--- src/rtl/ghost_motion_executor_pkg.sv ---
// ghost_motion_executor_pkg
// Shared playfield geometry, direction codes and the executor state
// encoding, imported by the motion executor and the wall lookup.
//   WIDTH/HEIGHT          : playfield size in pixels
//   tile_col_num/row_num  : playfield size in 20 px tiles
//   XW/YW                 : coordinate widths ($clog2 of WIDTH/HEIGHT)
//   WALL_BITS             : width of the flattened wall map
//   dir_t                 : glide direction codes
//   state_t               : executor FSM states
package ghost_motion_executor_pkg;

  localparam int unsigned WIDTH        = 640;
  localparam int unsigned HEIGHT       = 480;
  localparam int unsigned tile_col_num = 32;
  localparam int unsigned tile_row_num = 24;

  localparam int unsigned XW        = $clog2(WIDTH);
  localparam int unsigned YW        = $clog2(HEIGHT);
  localparam int unsigned WALL_BITS = tile_row_num * tile_col_num;

  typedef enum logic [1:0] {
    DIR_UP,
    DIR_DOWN,
    DIR_LEFT,
    DIR_RIGHT
  } dir_t;

  typedef enum logic [1:0] {
    ST_SETTLE,
    ST_IDLE,
    ST_MOVE,
    ST_ARRIVE
  } state_t;

  // Direction of a single-axis step from its signed deltas.
  function automatic dir_t step_dir(input logic signed [XW:0] dx,
                                    input logic signed [YW:0] dy);
    if (dx != '0) begin
      return dx[XW] ? DIR_LEFT : DIR_RIGHT;
    end
    return dy[YW] ? DIR_UP : DIR_DOWN;
  endfunction

endpackage

--- src/rtl/ghost_motion_executor_tile_wall_lookup.sv ---
// tile_wall_lookup
// Combinational map query: is a pixel position inside the playfield and,
// if so, is the tile under it a wall.
//   x, y      : pixel position (tile-aligned for a meaningful answer)
//   walls     : flattened wall map, bit row*tile_col_num + col, 1 = wall
//   in_bounds : x < WIDTH and y < HEIGHT
//   is_wall   : wall bit of the tile under (x, y); 0 when out of bounds
module tile_wall_lookup
  import ghost_motion_executor_pkg::*;
#(
  parameter int unsigned TILE = 20
) (
  input  logic [XW-1:0]        x,
  input  logic [YW-1:0]        y,
  input  logic [WALL_BITS-1:0] walls,
  output logic                 in_bounds,
  output logic                 is_wall
);

  localparam int unsigned IW = $clog2(WALL_BITS);

  logic [XW-1:0] col;
  logic [YW-1:0] row;
  logic [IW-1:0] idx;

  always_comb begin
    col       = XW'(32'(x) / TILE);
    row       = YW'(32'(y) / TILE);
    idx       = IW'(row) * IW'(tile_col_num) + IW'(col);
    in_bounds = (32'(x) < WIDTH) && (32'(y) < HEIGHT);
    is_wall   = 1'b0;
    // Out-of-range positions would index past the map; never read there.
    if (in_bounds) begin
      is_wall = walls[idx];
    end
  end

endmodule

--- src/rtl/ghost_motion_executor.sv ---
// ghost_motion_executor
// Accepts a one-tile move proposal from a ghost controller, validates it
// against the playfield bounds and wall map, glides the drawn position one
// pixel every STEP_DIV cycles toward the target and then commits the new
// tile-aligned position back to the controller.
//   clk, reset          : clock, asynchronous active-low reset
//   next_x, next_y      : proposed target from the controller
//   tilemap_walls       : wall map, 1 = wall
//   freeze              : holds glide, sampling and all transitions
//   x, y                : committed tile-aligned position
//   draw_x, draw_y      : pixel-exact position for the renderer
//   moving              : high while gliding
//   step_done           : one-cycle pulse when a step commits
//   blocked             : one-cycle pulse when a proposal is rejected
module ghost_motion_executor
  import ghost_motion_executor_pkg::*;
#(
  parameter int unsigned TILE     = 20,
  parameter int unsigned STEP_DIV = 250000,
  parameter int unsigned START_X  = 260,
  parameter int unsigned START_Y  = 240
) (
  input  logic                 clk,
  input  logic                 reset,
  input  logic [XW-1:0]        next_x,
  input  logic [YW-1:0]        next_y,
  input  logic [WALL_BITS-1:0] tilemap_walls,
  input  logic                 freeze,
  output logic [XW-1:0]        x,
  output logic [YW-1:0]        y,
  output logic [XW-1:0]        draw_x,
  output logic [YW-1:0]        draw_y,
  output logic                 moving,
  output logic                 step_done,
  output logic                 blocked
);

  localparam int unsigned DW = (STEP_DIV > 1) ? $clog2(STEP_DIV) : 1;
  localparam logic signed [XW:0] TILE_DX = (XW+1)'(TILE);
  localparam logic signed [YW:0] TILE_DY = (YW+1)'(TILE);

  state_t state, state_nxt;

  logic [DW-1:0] div;
  logic [XW-1:0] tgt_x;
  logic [YW-1:0] tgt_y;
  dir_t          dir;

  logic signed [XW:0] dx;
  logic signed [YW:0] dy;
  logic               zero_delta;
  logic               shape_ok;
  logic               in_bounds;
  logic               is_wall;
  logic               proposal_ok;

  logic [XW-1:0] draw_x_step;
  logic [YW-1:0] draw_y_step;
  logic          div_tc;
  logic          last_px;

  logic load_target;
  logic pix_step;
  logic commit;
  logic reject;

  tile_wall_lookup #(
    .TILE (TILE)
  ) u_lookup (
    .x         (next_x),
    .y         (next_y),
    .walls     (tilemap_walls),
    .in_bounds (in_bounds),
    .is_wall   (is_wall)
  );

  // One bit of headroom, signed, so that 0 - TILE shows up as a large
  // positive wrap rather than aliasing to -TILE.
  always_comb begin
    dx          = $signed({1'b0, next_x}) - $signed({1'b0, x});
    dy          = $signed({1'b0, next_y}) - $signed({1'b0, y});
    zero_delta  = (dx == '0) && (dy == '0);
    shape_ok    = (((dx == TILE_DX) || (dx == -TILE_DX)) && (dy == '0)) ||
                  (((dy == TILE_DY) || (dy == -TILE_DY)) && (dx == '0));
    proposal_ok = shape_ok && in_bounds && !is_wall;
  end

  always_comb begin
    draw_x_step = draw_x;
    draw_y_step = draw_y;
    case (dir)
      DIR_RIGHT: draw_x_step = draw_x + XW'(1);
      DIR_LEFT:  draw_x_step = draw_x - XW'(1);
      DIR_DOWN:  draw_y_step = draw_y + YW'(1);
      DIR_UP:    draw_y_step = draw_y - YW'(1);
      default:   ;
    endcase
    div_tc  = (div == DW'(STEP_DIV - 1));
    last_px = (draw_x_step == tgt_x) && (draw_y_step == tgt_y);
  end

  // Next-state and control strobes. Everything is gated by freeze so the
  // machine, divider and pulses all hold together.
  always_comb begin
    state_nxt   = state;
    load_target = 1'b0;
    pix_step    = 1'b0;
    commit      = 1'b0;
    reject      = 1'b0;
    if (!freeze) begin
      case (state)
        ST_SETTLE: state_nxt = ST_IDLE;
        ST_IDLE: begin
          if (!zero_delta) begin
            if (proposal_ok) begin
              state_nxt   = ST_MOVE;
              load_target = 1'b1;
            end else begin
              state_nxt = ST_SETTLE;
              reject    = 1'b1;
            end
          end
        end
        ST_MOVE: begin
          if (div_tc) begin
            pix_step = 1'b1;
            // Leave on the edge that lands the final pixel so the glide
            // occupies exactly TILE*STEP_DIV cycles.
            if (last_px) begin
              state_nxt = ST_ARRIVE;
            end
          end
        end
        ST_ARRIVE: begin
          state_nxt = ST_SETTLE;
          commit    = 1'b1;
        end
        default: state_nxt = ST_SETTLE;
      endcase
    end
  end

  always_ff @(posedge clk or negedge reset) begin
    if (!reset) begin
      state <= ST_SETTLE;
    end else begin
      state <= state_nxt;
    end
  end

  always_ff @(posedge clk or negedge reset) begin
    if (!reset) begin
      x         <= XW'(START_X);
      y         <= YW'(START_Y);
      draw_x    <= XW'(START_X);
      draw_y    <= YW'(START_Y);
      tgt_x     <= XW'(START_X);
      tgt_y     <= YW'(START_Y);
      dir       <= DIR_RIGHT;
      div       <= '0;
      step_done <= 1'b0;
      blocked   <= 1'b0;
    end else begin
      step_done <= commit;
      blocked   <= reject;
      if (load_target) begin
        tgt_x <= next_x;
        tgt_y <= next_y;
        dir   <= step_dir(dx, dy);
        div   <= '0;
      end else if ((state == ST_MOVE) && !freeze) begin
        div <= div_tc ? '0 : div + DW'(1);
      end
      if (pix_step) begin
        draw_x <= draw_x_step;
        draw_y <= draw_y_step;
      end
      if (commit) begin
        x <= tgt_x;
        y <= tgt_y;
      end
    end
  end

  assign moving = (state == ST_MOVE);

endmodule
--- config.mk ---
export PLATFORM = asap7
export DESIGN_NAME = ghost_motion_executor
export DESIGN_NICKNAME = d
export VERILOG_FILES = /design/src/rtl/ghost_motion_executor_pkg.sv /design/src/rtl/ghost_motion_executor_tile_wall_lookup.sv /design/src/rtl/ghost_motion_executor.sv
export SDC_FILE = /design/constraint.sdc
export NUM_CORES = 1
export LEC_CHECK = 0
export ABC_AREA = 0
export BUFFER_PORTS_ARGS = -buffer_cell BUFx3_ASAP7_75t_R
export CORE_UTILIZATION = 25
export CORNER = BC
export CTS_BUF_LIST = BUFx16f_ASAP7_75t_R
export DETAILED_ROUTE_END_ITERATION = 16
export MAX_ROUTING_LAYER = M5
export PLACE_DENSITY_LB_ADDON = 0.08
export SETUP_SLACK_MARGIN = 2.0
export SYNTH_ARGS = -nofsm -noshare
export SYNTH_HDL_FRONTEND = slang
export SYNTH_HIERARCHICAL = 1
export SYNTH_MINIMUM_KEEP_SIZE = 0
export SYNTH_SLANG_ARGS = --single-unit
--- constraint.sdc ---
# times in ps, capacitances in fF
create_clock -name clk -period 1355 [get_ports clk]
set_input_delay 271 -clock clk [delete_from_list [all_inputs] [get_ports clk]]
set_output_delay 271 -clock clk [all_outputs]
set_load 0.5 [all_outputs]
==> results by group, run 1 <==
Run status
  • Status: finished, violations left
  • Failing checks: slew limit

Clock network
  • CTS Hold Bufs: 0
  • Total CTS buffers: 9
  • CTS clk-pin slew, worst paths: 10 ps
  • CTS root buffer: BUFx16f
  • # H-tree levels: 3
  • Post-cts resize count: 0
  • Post-CTS Setup Repair Bufs: 0
  • Latest clock arrival within the worst-skew pair: 40 ps
  • Longest Clk Path Bufs: 2
  • CTS tree: built
  • Clk sinks: 81

Floorplan
  • Core area: 1001 sq um
  • I/O pin cnt: 831
  • Initial core utilization: 25.13%
  • Site Rows: 117
  • Chip height: 33.73 um
  • Width of the chip: 33.73 um
  • DIE AREA: 1137 sq um

Worst setup path
  • WP data arrival: 1065 ps
  • WS Path Type: primary input to register
  • Required @ worst endpoint: 1387 ps
  • CP Capture Type: register
  • CP Launch Type: primary input
  • Crit Path Max Fanout: 91

Global route
  • GR Util All Layers: 16.87%
  • Global-route wire length before repair: 17.46 mm
  • Grt total ovfl: 0
  • Number of global-route vias before repair: 24693
  • Largest net degree at the start of global routing: 119

Yosys
  • Main synth FF type: DFFASRHQNx1
  • Post-synthesis sequential area ratio: 12.20%
  • Synth area leaders: DFFASRHQNx1 (12%), AO21x1 (9.2%), OR3x1 (9.0%), OA21x2 (8.6%), AND2x2 (7.5%)
  • Syn avg cell area: 0.1112 sq um
  • Post-Syn Area: 251.6 sq um
  • Most frequent cell after synthesis: AO21x1
  • Async SR Flop Fraction: 100.0%
  • Commonest cells post-synth: AO21x1 (266), OR3x1 (260), AND2x2 (216)
  • Main combinational cell family by area after synthesis: compound AO/OA/AOI/OAI gates
  • Simple logic cell fraction of the synthesized area: 30.30%
  • Warnings from Yosys: 33
  • #FFs+latches synth: 81
  • Yosys top cell by area: DFFASRHQNx1
  • Post-synthesis xor/xnor area fraction: 5.997%
  • Compound-Gate Fraction of Synth Area: 41.62%
  • Syn Inst Count: 2263
  • Area share of fa/ha/maj cells after synthesis: 0.7359%
  • Synth top area share: 12.20%
  • Synth unique cells: 47

Drt
  • # DRC: 0
  • Routed Wire Length: 12.85 mm
  • Initial DRC count: 752
  • Vias: 26666
  • Average wire per standard cell: 3.911 um
  • DR pass1 iterations: 4
  • Vias/cell: 8.118
  • Detail Route Antenna Nets: 0

Layout
  • Fraction of layout cells with a size suffix above 1: 56.02%
  • Post-layout nets: 3779
  • Layout area overhead: 29.80%
  • Diode count: 0

Place
  • Port bufs: 830
  • Final Wtd Congestion: 0.6885
  • Final HPWL DP: 10.56 mm

Run
  • Max-Cap Viols: 0

Worst hold path
  • Hold WC Path Type: register to register

Timing
  • WHS: 48.07 ps
  • Fin crit period: 1033 ps
  • RSZ-0062 raised after global routing: no
  • Setup TNS: 0 ps
  • Worst Skew: 4.395 ps
  • Max-slew headroom: -0.1475%
  • Slew @ Worst Pin: 320.5 ps
  • Final setup viols: 0
  • Fmax: 967.8 MHz
  • Max-slew violations: 3
  • Final worst-path cycle share: 76.25%
  • Final Hold Viols: 0

Pwr
  • PwrDens: 2687 nW/um^2
  • VDD IR max: 0.9590 mV
  • Leak: 214.9 nW
[registers in the layout (all words and copies together), names as in the netlist, 2 cells and up]
name	flops
div	18
state	2
tgt_x	10
dir	2
x	10
draw_y	9
tgt_y	9
y	9
draw_x	10
[placed cells by master (no fill, tap or decap), drive strengths merged, types with 36 or more instances in the layout]
cell type and n:
OR3 260, DFFASRHQN 81, AO21 266, TIEHI 81
AND4 37, XOR2 36, BUF 867, OA21 212
AND2 216, NAND2 93, OA211 137, INV 141
AND3 78, XNOR2 58, AO211 45, AOI211 71
OR2 46
[power by group]
group | internal [mW] | leakage (nW) | switching, mW | total, mW
combinational | 0.359 | 203 | 0.314 | 0.673
clock | 0.0623 | 3.25 | 0.0414 | 0.104
sequential | 0.0818 | 8.97 | 0.0194 | 0.101
[cell families after synthesis]
family | after synthesis
buffers and inverters | 359
AO/OA/AOI/OAI | 880
XOR/XNOR | 94
flip-flops | 81
adder cells (fa/ha/maj) | 13
other | 1
AND/OR/NAND/NOR | 835
[critical path: stages]
cell and delay [ps]:
BUFx3 21, INVx1 35, OR3x1 36, OR2x2 19
AO33x2 33, AOI221x1 17, AOI221x1 64, BUFx3 47
BUFx6f 29, OA211x2 71, OR3x1 23, AO31x2 16
AO21x1 19, AOI211x1 12, AO211x2 23, AND4x1 22
INVx1 8, NAND2x1 10, OR5x1 16, AO21x1 75
AOI21x1 80, OA21x2 36
[routing by layer]
metal	up-vias	global-route usage, %	routed length (um)
M7	-	-	0
M6	0	-	0
M5	0	7.491	1271
M4	599	7.165	1588
M3	1879	23.59	5499
M2	14528	26.04	4487
M1	9660	-	-
[layout make-up]
type                            instances  area (sq um)
Fill cell                            5180         674.7
Tap cell                              293         8.544
Clock inverter                          7        0.4811
Inverter                              134         5.919
Clock buffer                            9         2.887
Multi-Input combinational cell       1822         198.1
Sequential cell                        81         30.71
Timing Repair Buffer                  858         76.40
Tie cell                               81         3.543
[final timing paths]
path | from | to | slack (ps) | depth (start not counted)
max reg2reg | dir[1] | state[0] | 836 | 13
max | next_x[5] | tgt_x[9] | 322 | 22
min | state[1] | state[1] | 48 | 1
min reg2reg | state[1] | state[1] | 48 | 1
min in group asynchronous | reset | div[9] | 242 | 1
max in group asynchronous | reset | draw_y[7] | 967 | 2
[metrics by stage]
stage | utilization, % | instances | setup WS, ps | area [sq um] | power (mW)
6_report | 32.62 | 3285 | 321.8 | 326.6 | 0.8777
5_1_grt | 32.62 | 3285 | 302.6 | 326.6 | 0.9093
4_1_cts | 32.55 | 3283 | 338.3 | 326.0 | 0.8756
3_5_place_dp | 32.22 | 3267 | 297.4 | 322.6 | 0.7700
3_3_place_gp | 32.19 | 3266 | 303.0 | 322.3 | 0.7677
2_1_floorplan | - | 2343 | 573.5 | 255.1 | 0.6070
(Power assumes the default switching activity.)
==> run 2, diff against run 1 <==
--- a/config.mk
+++ b/config.mk
@@ -5,7 +5,7 @@
 export SDC_FILE = /design/constraint.sdc
 export NUM_CORES = 1
 export LEC_CHECK = 0
-export ABC_AREA = 0
+export ABC_AREA = 1
 export BUFFER_PORTS_ARGS = -buffer_cell BUFx3_ASAP7_75t_R
 export CORE_UTILIZATION = 25
 export CORNER = BC
==> constraint.sdc (replaced) <==
# times in ps, capacitances in fF
create_clock -name clk -period 970 [get_ports clk]
set_input_delay 194 -clock clk [delete_from_list [all_inputs] [get_ports clk]]
set_output_delay 194 -clock clk [all_outputs]
set_load 0.5 [all_outputs]
==> results by group, run 2 <==
Run status
  • Status: finished, violations left (unchanged)
  • Failing checks: slew limit (unchanged)

Worst setup path
  • CP Capture Type: register (unchanged)
  • Required @ worst endpoint: 993 ps (was 1387 ps)
  • Crit Path Max Fanout: 53 (was 91)
  • WS Path Type: primary input to register (unchanged)
  • CP top delay family: compound AO/OA/AOI/OAI gates (unchanged)
  • Worst Path Buf+Inv: 6 (was 5)
  • CP peak stage delay: 44 ps (was 80 ps)
  • CP most frequent cell: NOR2x1
  • R2R Setup Slk: 493 ps (was 836 ps)
  • Crit path depth: 31 (was 22)
  • CP max-delay cell: NOR2x2 (was AOI21x1)
  • WP data arrival: 889 ps (was 1065 ps)
  • CP Launch Type: primary input (unchanged)
  • R2R cell count: 19 (was 13)

Timing
  • Final Hold Viols: 0 (unchanged)
  • Final setup viols: 0 (unchanged)
  • Slew @ Worst Pin: 328.2 ps (was 320.5 ps)
  • Fin crit period: 866.0 ps
  • RSZ-0062 raised after global routing: no (unchanged)
  • Setup TNS: 0 ps (unchanged)
  • Final worst-path cycle share: 89.28%
  • Fmax: 1155 MHz
  • Setup ws final: 104.0 ps (was 321.8 ps)
  • Max-slew violations: 8 (was 3)
  • Max-slew headroom: -2.566% (was -0.1475%)
  • Worst Skew: 5.807 ps (was 4.395 ps)

Floorplan
  • DIE AREA: 1244 sq um (was 1137 sq um)
  • Width of the chip: 35.27 um (was 33.73 um)
  • I/O pin cnt: 831 (unchanged)
  • Chip height: 35.27 um (was 33.73 um)
  • Site Rows: 122 (was 117)
  • Initial core utilization: 25.30% (was 25.13%)
  • Core area: 1094 sq um (was 1001 sq um)

Drt
  • # DRC: 0 (unchanged)
  • Detail Route Antenna Nets: 0 (unchanged)
  • DR WL M4: 1.459 mm (was 1.588 mm)
  • Initial DRC count: 406 (was 752)
  • Average wire per standard cell: 3.723 um (was 3.911 um)
  • DR pass1 iterations: 5 (was 4)
  • Vias/cell: 7.463 (was 8.118)
  • Routed Wire Length: 13.98 mm (was 12.85 mm)
  • Wire length on M2: 5.165 mm (was 4.487 mm)
  • Max layer used: M5 (unchanged)
  • M3 WL: 6.302 mm (was 5.499 mm)
  • Vias: 28032 (was 26666)

Place
  • Placed cell area: 353.2 sq um (was 322.6 sq um)
  • Final HPWL DP: 11.73 mm (was 10.56 mm)
  • Final Wtd Congestion: 0.6988 (was 0.6885)
  • Port bufs: 830 (unchanged)
  • Dpl ws: 83.24 ps (was 297.4 ps)

Pwr
  • Leak: 219.1 nW (was 214.9 nW)
  • PwrDens: 4749 nW/um^2 (was 2687 nW/um^2)
  • Pwr Total: 1.696 mW (was 0.8777 mW)
  • VDD IR max: 1.892 mV (was 0.9590 mV)

Yosys
  • Syn Inst Count: 2663 (was 2263)
  • Post-Syn Area: 276.8 sq um (was 251.6 sq um)
  • Most frequent cell after synthesis: NAND2x1 (was AO21x1)
  • Commonest cells post-synth: NAND2x1 (443), AO21x1 (380), AOI21x1 (361) (was AO21x1 (266), OR3x1 (260), AND2x2 (216))
  • Main synth FF type: DFFASRHQNx1 (unchanged)
  • Synth area leaders: AOI21x1 (15%), NAND2x1 (14%), AO21x1 (12%), DFFASRHQNx1 (11%), OAI21x1 (11%) (was DFFASRHQNx1 (12%), AO21x1 (9.2%), OR3x1 (9.0%), OA21x2 (8.6%), AND2x2 (7.5%))
  • Warnings from Yosys: 33 (unchanged)
  • Syn avg cell area: 0.1039 sq um (was 0.1112 sq um)
  • Synth unique cells: 38 (was 47)
  • Async SR Flop Fraction: 100.0% (unchanged)
  • Post-synthesis sequential area ratio: 11.09% (was 12.20%)
  • Yosys top cell by area: AOI21x1 (was DFFASRHQNx1)
  • Synth top area share: 15.21% (was 12.20%)
  • #FFs+latches synth: 81 (unchanged)

Layout
  • Final Util: 32.65% (was 32.62%)
  • Design area: 357.2 sq um (was 326.6 sq um)
  • Most frequent cells in the layout: BUFx3 (864), NAND2x1 (443), AO21x1 (380) (was BUFx3 (843), AO21x1 (266), OR3x1 (260))
  • Fill cells: 5812 (was 5180)
  • Post-layout nets: 4237 (was 3779)
  • Max FFs per register: 18 (unchanged)
  • Commonest non-fill, non-tap cell in the layout: BUFx3 (unchanged)
  • Fraction of layout cells with a size suffix above 1: 34.72% (was 56.02%)
  • Layout area overhead: 29.05% (was 29.80%)
  • Most flops, register: div (unchanged)
  • Diode count: 0 (unchanged)

Global route
  • Largest net degree at the start of global routing: 91 (was 119)
  • Number of global-route vias before repair: 26081 (was 24693)
  • GR Util All Layers: 17.01% (was 16.87%)
  • Grt total ovfl: 0 (unchanged)
  • Global-route wire length before repair: 18.85 mm (was 17.46 mm)

Clock network
  • Post-CTS Setup Repair Bufs: 0 (unchanged)
  • Longest Clk Path Bufs: 2 (unchanged)
  • Clk sinks: 81 (unchanged)
  • CTS Hold Bufs: 0 (unchanged)
  • Total CTS buffers: 9 (unchanged)
  • CTS clk-pin slew, worst paths: 9 ps (was 10 ps)
  • CTS tree: built (unchanged)
  • Post-cts resize count: 0 (unchanged)
  • # H-tree levels: 3 (unchanged)
  • Latest clock arrival within the worst-skew pair: 42 ps (was 40 ps)
  • CTS root buffer: BUFx16f (unchanged)

Worst hold path
  • Hold WC Path Type: register to register (unchanged)
  • Hold Crit Depth: 2 (was 1)

Run
  • Max-Cap Viols: 0 (unchanged)
-- run 2: path summary, 6_finish.rpt --
path / start / endpoint
max: next_x[6] / tgt_x[6]
min: div[2] / div[2]
max reg2reg: dir[1] / state[0]
min reg2reg: div[2] / div[2]
max in group asynchronous: reset / x[8]
min in group asynchronous: reset / draw_x[4]
-- run 2: layer usage --
layer | vias up | global-route usage, %
M7 | - | -
M6 | 0 | -
M5 | 0 | 5.796
M4 | 594 | 5.622
M3 | 1796 | 25.45
M2 | 15251 | 27.29
M1 | 10391 | -
-- run 2: stage by stage --
step	cells	hold slack, ps
2_1_floorplan	2743	46.83
3_3_place_gp	3740	48.53
3_5_place_dp	3740	49.61
4_1_cts	3756	49.99
5_1_grt	3756	52.90
6_report	3756	49.96
-- run 2: layout make-up --
type,instances,area (sq um),area share (%)
clock buffer,9,2.887,0.8083
sequential,81,30.71,8.597
tie,81,3.543,0.9920
timing repair buffer,885,78.94,22.10
inverter,253,11.21,3.139
multi-input combinational,2134,219.9,61.57
clock inverter,7,1.064,0.2980
tap,306,8.923,2.498
-- run 2: power breakdown --
| part | switching [mW] | internal, mW | total (mW) |
|---|---|---|---|
| clock | 0.0649 | 0.0890 | 0.154 |
| sequential | 0.000615 | 0.0796 | 0.0803 |
| combinational | 0.859 | 0.603 | 1.46 |
-- run 2: kinds of logic after synthesis --
family / Yosys count / synth area share (%)
AO/OA/AOI/OAI: 1117 / 43.09
other: 1 / 0.01580
adder cells (fa/ha/maj): 5 / 0.2897
flip-flops: 81 / 11.09
XOR/XNOR: 73 / 4.230
AND/OR/NAND/NOR: 939 / 31.84
buffers and inverters: 447 / 9.440
-- run 2: worst reg2reg max path: cells and delay by family, from the launching register on --
family,cells,stage delay [ps]
adder cells (fa/ha/maj),1,81
AO/OA/AOI/OAI,2,18
flip-flops,1,39
buffers and inverters,3,126
AND/OR/NAND/NOR,13,203
==> run 3, diff against run 2 <==
--- a/config.mk
+++ b/config.mk
@@ -7,10 +7,11 @@
 export LEC_CHECK = 0
 export ABC_AREA = 1
 export BUFFER_PORTS_ARGS = -buffer_cell BUFx3_ASAP7_75t_R
-export CORE_UTILIZATION = 25
+export CORE_AREA = 1 1 27.6 27.8
 export CORNER = BC
 export CTS_BUF_LIST = BUFx16f_ASAP7_75t_R
 export DETAILED_ROUTE_END_ITERATION = 16
+export DIE_AREA = 0 0 28.6 28.8
 export MAX_ROUTING_LAYER = M5
 export PLACE_DENSITY_LB_ADDON = 0.08
 export SETUP_SLACK_MARGIN = 2.0
==> results by group, run 3 (synthesized netlist as in run 2, its figures left out) <==
Clock network
  • CTS clk-pin slew, worst paths: 9 ps (about the same)
  • CTS root buffer: BUFx16f (unchanged)
  • Post-cts resize count: 0 (unchanged)
  • Post-CTS Setup Repair Bufs: 0 (unchanged)
  • Clk sinks: 81 (unchanged)
  • Latest clock arrival within the worst-skew pair: 41 ps (was 42 ps)
  • Total CTS buffers: 9 (unchanged)
  • Longest Clk Path Bufs: 2 (unchanged)
  • # H-tree levels: 3 (unchanged)
  • CTS Hold Bufs: 0 (unchanged)
  • CTS tree: built (unchanged)

Layout
  • Fill cells: 4012 (was 5812)
  • FF/Latch Area: 30.71 sq um (unchanged)
  • Design area: 355.3 sq um (was 357.2 sq um)
  • Fraction of layout cells with a size suffix above 1: 34.79% (was 34.72%)
  • Most frequent cells in the layout: BUFx3 (870), NAND2x1 (443), AO21x1 (380) (was BUFx3 (864), NAND2x1 (443), AO21x1 (380))
  • Layout area overhead: 28.39% (was 29.05%)
  • Commonest non-fill, non-tap cell in the layout: BUFx3 (unchanged)
  • Max FFs per register: 18 (unchanged)
  • Area of the multi-input gates: 219.9 sq um (unchanged)
  • Post-layout nets: 4239 (was 4237)
  • Most flops, register: div (unchanged)
  • Final Non-Filler Cells: 3698 (was 3756)
  • Diode count: 0 (unchanged)

Timing
  • Slew @ Worst Pin: 401.3 ps (was 328.2 ps)
  • Final worst-path cycle share: 99.92% (was 89.28%)
  • Final Hold Viols: 0 (unchanged)
  • Setup TNS: 0 ps (unchanged)
  • Max-slew headroom: -25.39% (was -2.566%)
  • Fmax: 1032 MHz (was 1155 MHz)
  • Final setup viols: 0 (unchanged)
  • Fin crit period: 969.2 ps (was 866.0 ps)
  • RSZ-0062 raised after global routing: no (unchanged)
  • Worst Skew: 4.967 ps (was 5.807 ps)
  • Max-slew violations: 48 (was 8)

Pwr
  • Leak: 219.0 nW (was 219.1 nW)
  • PwrDens: 4704 nW/um^2 (was 4749 nW/um^2)
  • VDD IR max: 1.712 mV (was 1.892 mV)

Worst setup path
  • CP peak stage delay: 52 ps (was 44 ps)
  • CP Launch Type: primary input (unchanged)
  • Required @ worst endpoint: 992 ps (was 993 ps)
  • CP most frequent cell: AOI21x1 (was NOR2x1)
  • WP data arrival: 992 ps (was 889 ps)
  • R2R Setup Slk: 455 ps (was 493 ps)
  • Critical path origin: next_x[6] (unchanged)
  • CP Capture Type: register (unchanged)
  • Crit Path Max Fanout: 87 (was 53)
  • Worst R2R Start: dir[1] (unchanged)
  • Endpoint of the worst register-to-register path: state[0] (unchanged)
  • CP max-delay cell: NAND2x1 (was NOR2x2)
  • WS Path Type: primary input to register (unchanged)
  • R2R cell count: 20 (was 19)

Floorplan
  • Site Rows: 98 (was 122)
  • I/O pin cnt: 831 (unchanged)
  • Core area: 703.0 sq um (was 1094 sq um)
  • Initial core utilization: 39.37% (was 25.30%)
  • DIE AREA: 823.7 sq um (was 1244 sq um)
  • Chip height: 28.80 um (was 35.27 um)
  • Width of the chip: 28.60 um (was 35.27 um)

Run
  • Max-Cap Viols: 0 (unchanged)

Drt
  • DR WL M4: 1.375 mm (was 1.459 mm)
  • Wire length on M2: 4.192 mm (was 5.165 mm)
  • # DRC: 0 (unchanged)
  • Routed Wire Length: 11.77 mm (was 13.98 mm)
  • Detail Route Antenna Nets: 0 (unchanged)
  • DR pass1 iterations: 4 (was 5)
  • Vias/cell: 7.652 (was 7.463)
  • Initial DRC count: 506 (was 406)
  • M3 WL: 5.299 mm (was 6.302 mm)
  • Average wire per standard cell: 3.182 um (was 3.723 um)
  • Vias: 28298 (was 28032)

Worst hold path
  • HP Start: div[2] (unchanged)
  • WHS Endpoint: div[2] (unchanged)
  • Hold WC Path Type: register to register (unchanged)
  • Hold Crit Depth: 2 (unchanged)

Global route
  • Largest net degree at the start of global routing: 94 (was 91)
  • GR Util All Layers: 21.53% (was 17.01%)
  • Number of global-route vias before repair: 25631 (was 26081)
  • Grt total ovfl: 0 (unchanged)
  • Global-route wire length before repair: 16.66 mm (was 18.85 mm)

Run status
  • Status: finished, violations left (unchanged)
  • Failing checks: slew limit (unchanged)

Place
  • Placed cell area: 351.4 sq um (was 353.2 sq um)
  • Port bufs: 830 (unchanged)
  • Final HPWL DP: 9.659 mm (was 11.73 mm)
  • Dpl cells: 3682 (was 3740)
  • Final Wtd Congestion: 0.7026 (was 0.6988)
-- run 3: cell types whose count changed in the layout (fill, tap and decap cells not counted), sizes merged --
| cell | before | now |
|---|---|---|
| BUF | 894 | 896 |
-- run 3: how the worst max path moves through the flow --
stage / to / slack [ps] / cells after the start
after floorplan: tgt_x[1] / 250 / 35
after global placement: tgt_y[0] / 85 / 34
after detailed placement: tgt_x[9] / 78 / 34
after CTS: tgt_y[3] / 115 / 34
after global routing: tgt_x[6] / 42 / 34
final: tgt_x[8] / 0.8 / 35
-- run 3: area by class of cell --
| type | count | area share [%] |
|---|---|---|
| sequential | 81 | 8.641 |
| clock buffer | 9 | 0.8124 |
| multi-input combinational | 2134 | 61.88 |
| tap | 246 | 2.019 |
| inverter | 253 | 3.155 |
| tie | 81 | 0.9970 |
| timing repair buffer | 887 | 22.20 |
| clock inverter | 7 | 0.2954 |
-- run 3: worst max-delay path, delay by kind of cell --
family	cells	cell delay (ps)
AOI/OAI and AO/OA	16	222
buffers and inverters	8	211
and+or+nand+nor	10	172
xor gates and xnor gates	1	38
-- run 3: per-layer routing --
metal | up-vias | track usage, % | part of all wire [%]
M1 | 10395 | - | -
M6 | 0 | - | 0
M5 | 0 | 6.777 | 7.6
M4 | 583 | 6.348 | 12
M3 | 2129 | 31.95 | 45
M2 | 15191 | 36.09 | 36
M7 | - | - | 0
-- run 3: power by group --
part / leakage (nW) / internal (mW) / switching, mW / total, mW
Clock: 3.42 / 0.0888 / 0.0639 / 0.153
Sequential: 8.72 / 0.0797 / 0.000613 / 0.0803
Combinational: 207 / 0.615 / 0.824 / 1.44
-- run 3: through the flow --
stage	hold WS (ps)	setup WS (ps)	util (%)	power [mW]
3_3_place_gp	47.90	84.92	49.99	1.474
2_1_floorplan	46.83	249.6	-	1.213
5_1_grt	51.31	42.07	50.55	1.715
6_report	48.74	0.7978	50.55	1.672
4_1_cts	48.96	115.4	50.55	1.637
3_5_place_dp	48.61	78.06	49.99	1.480
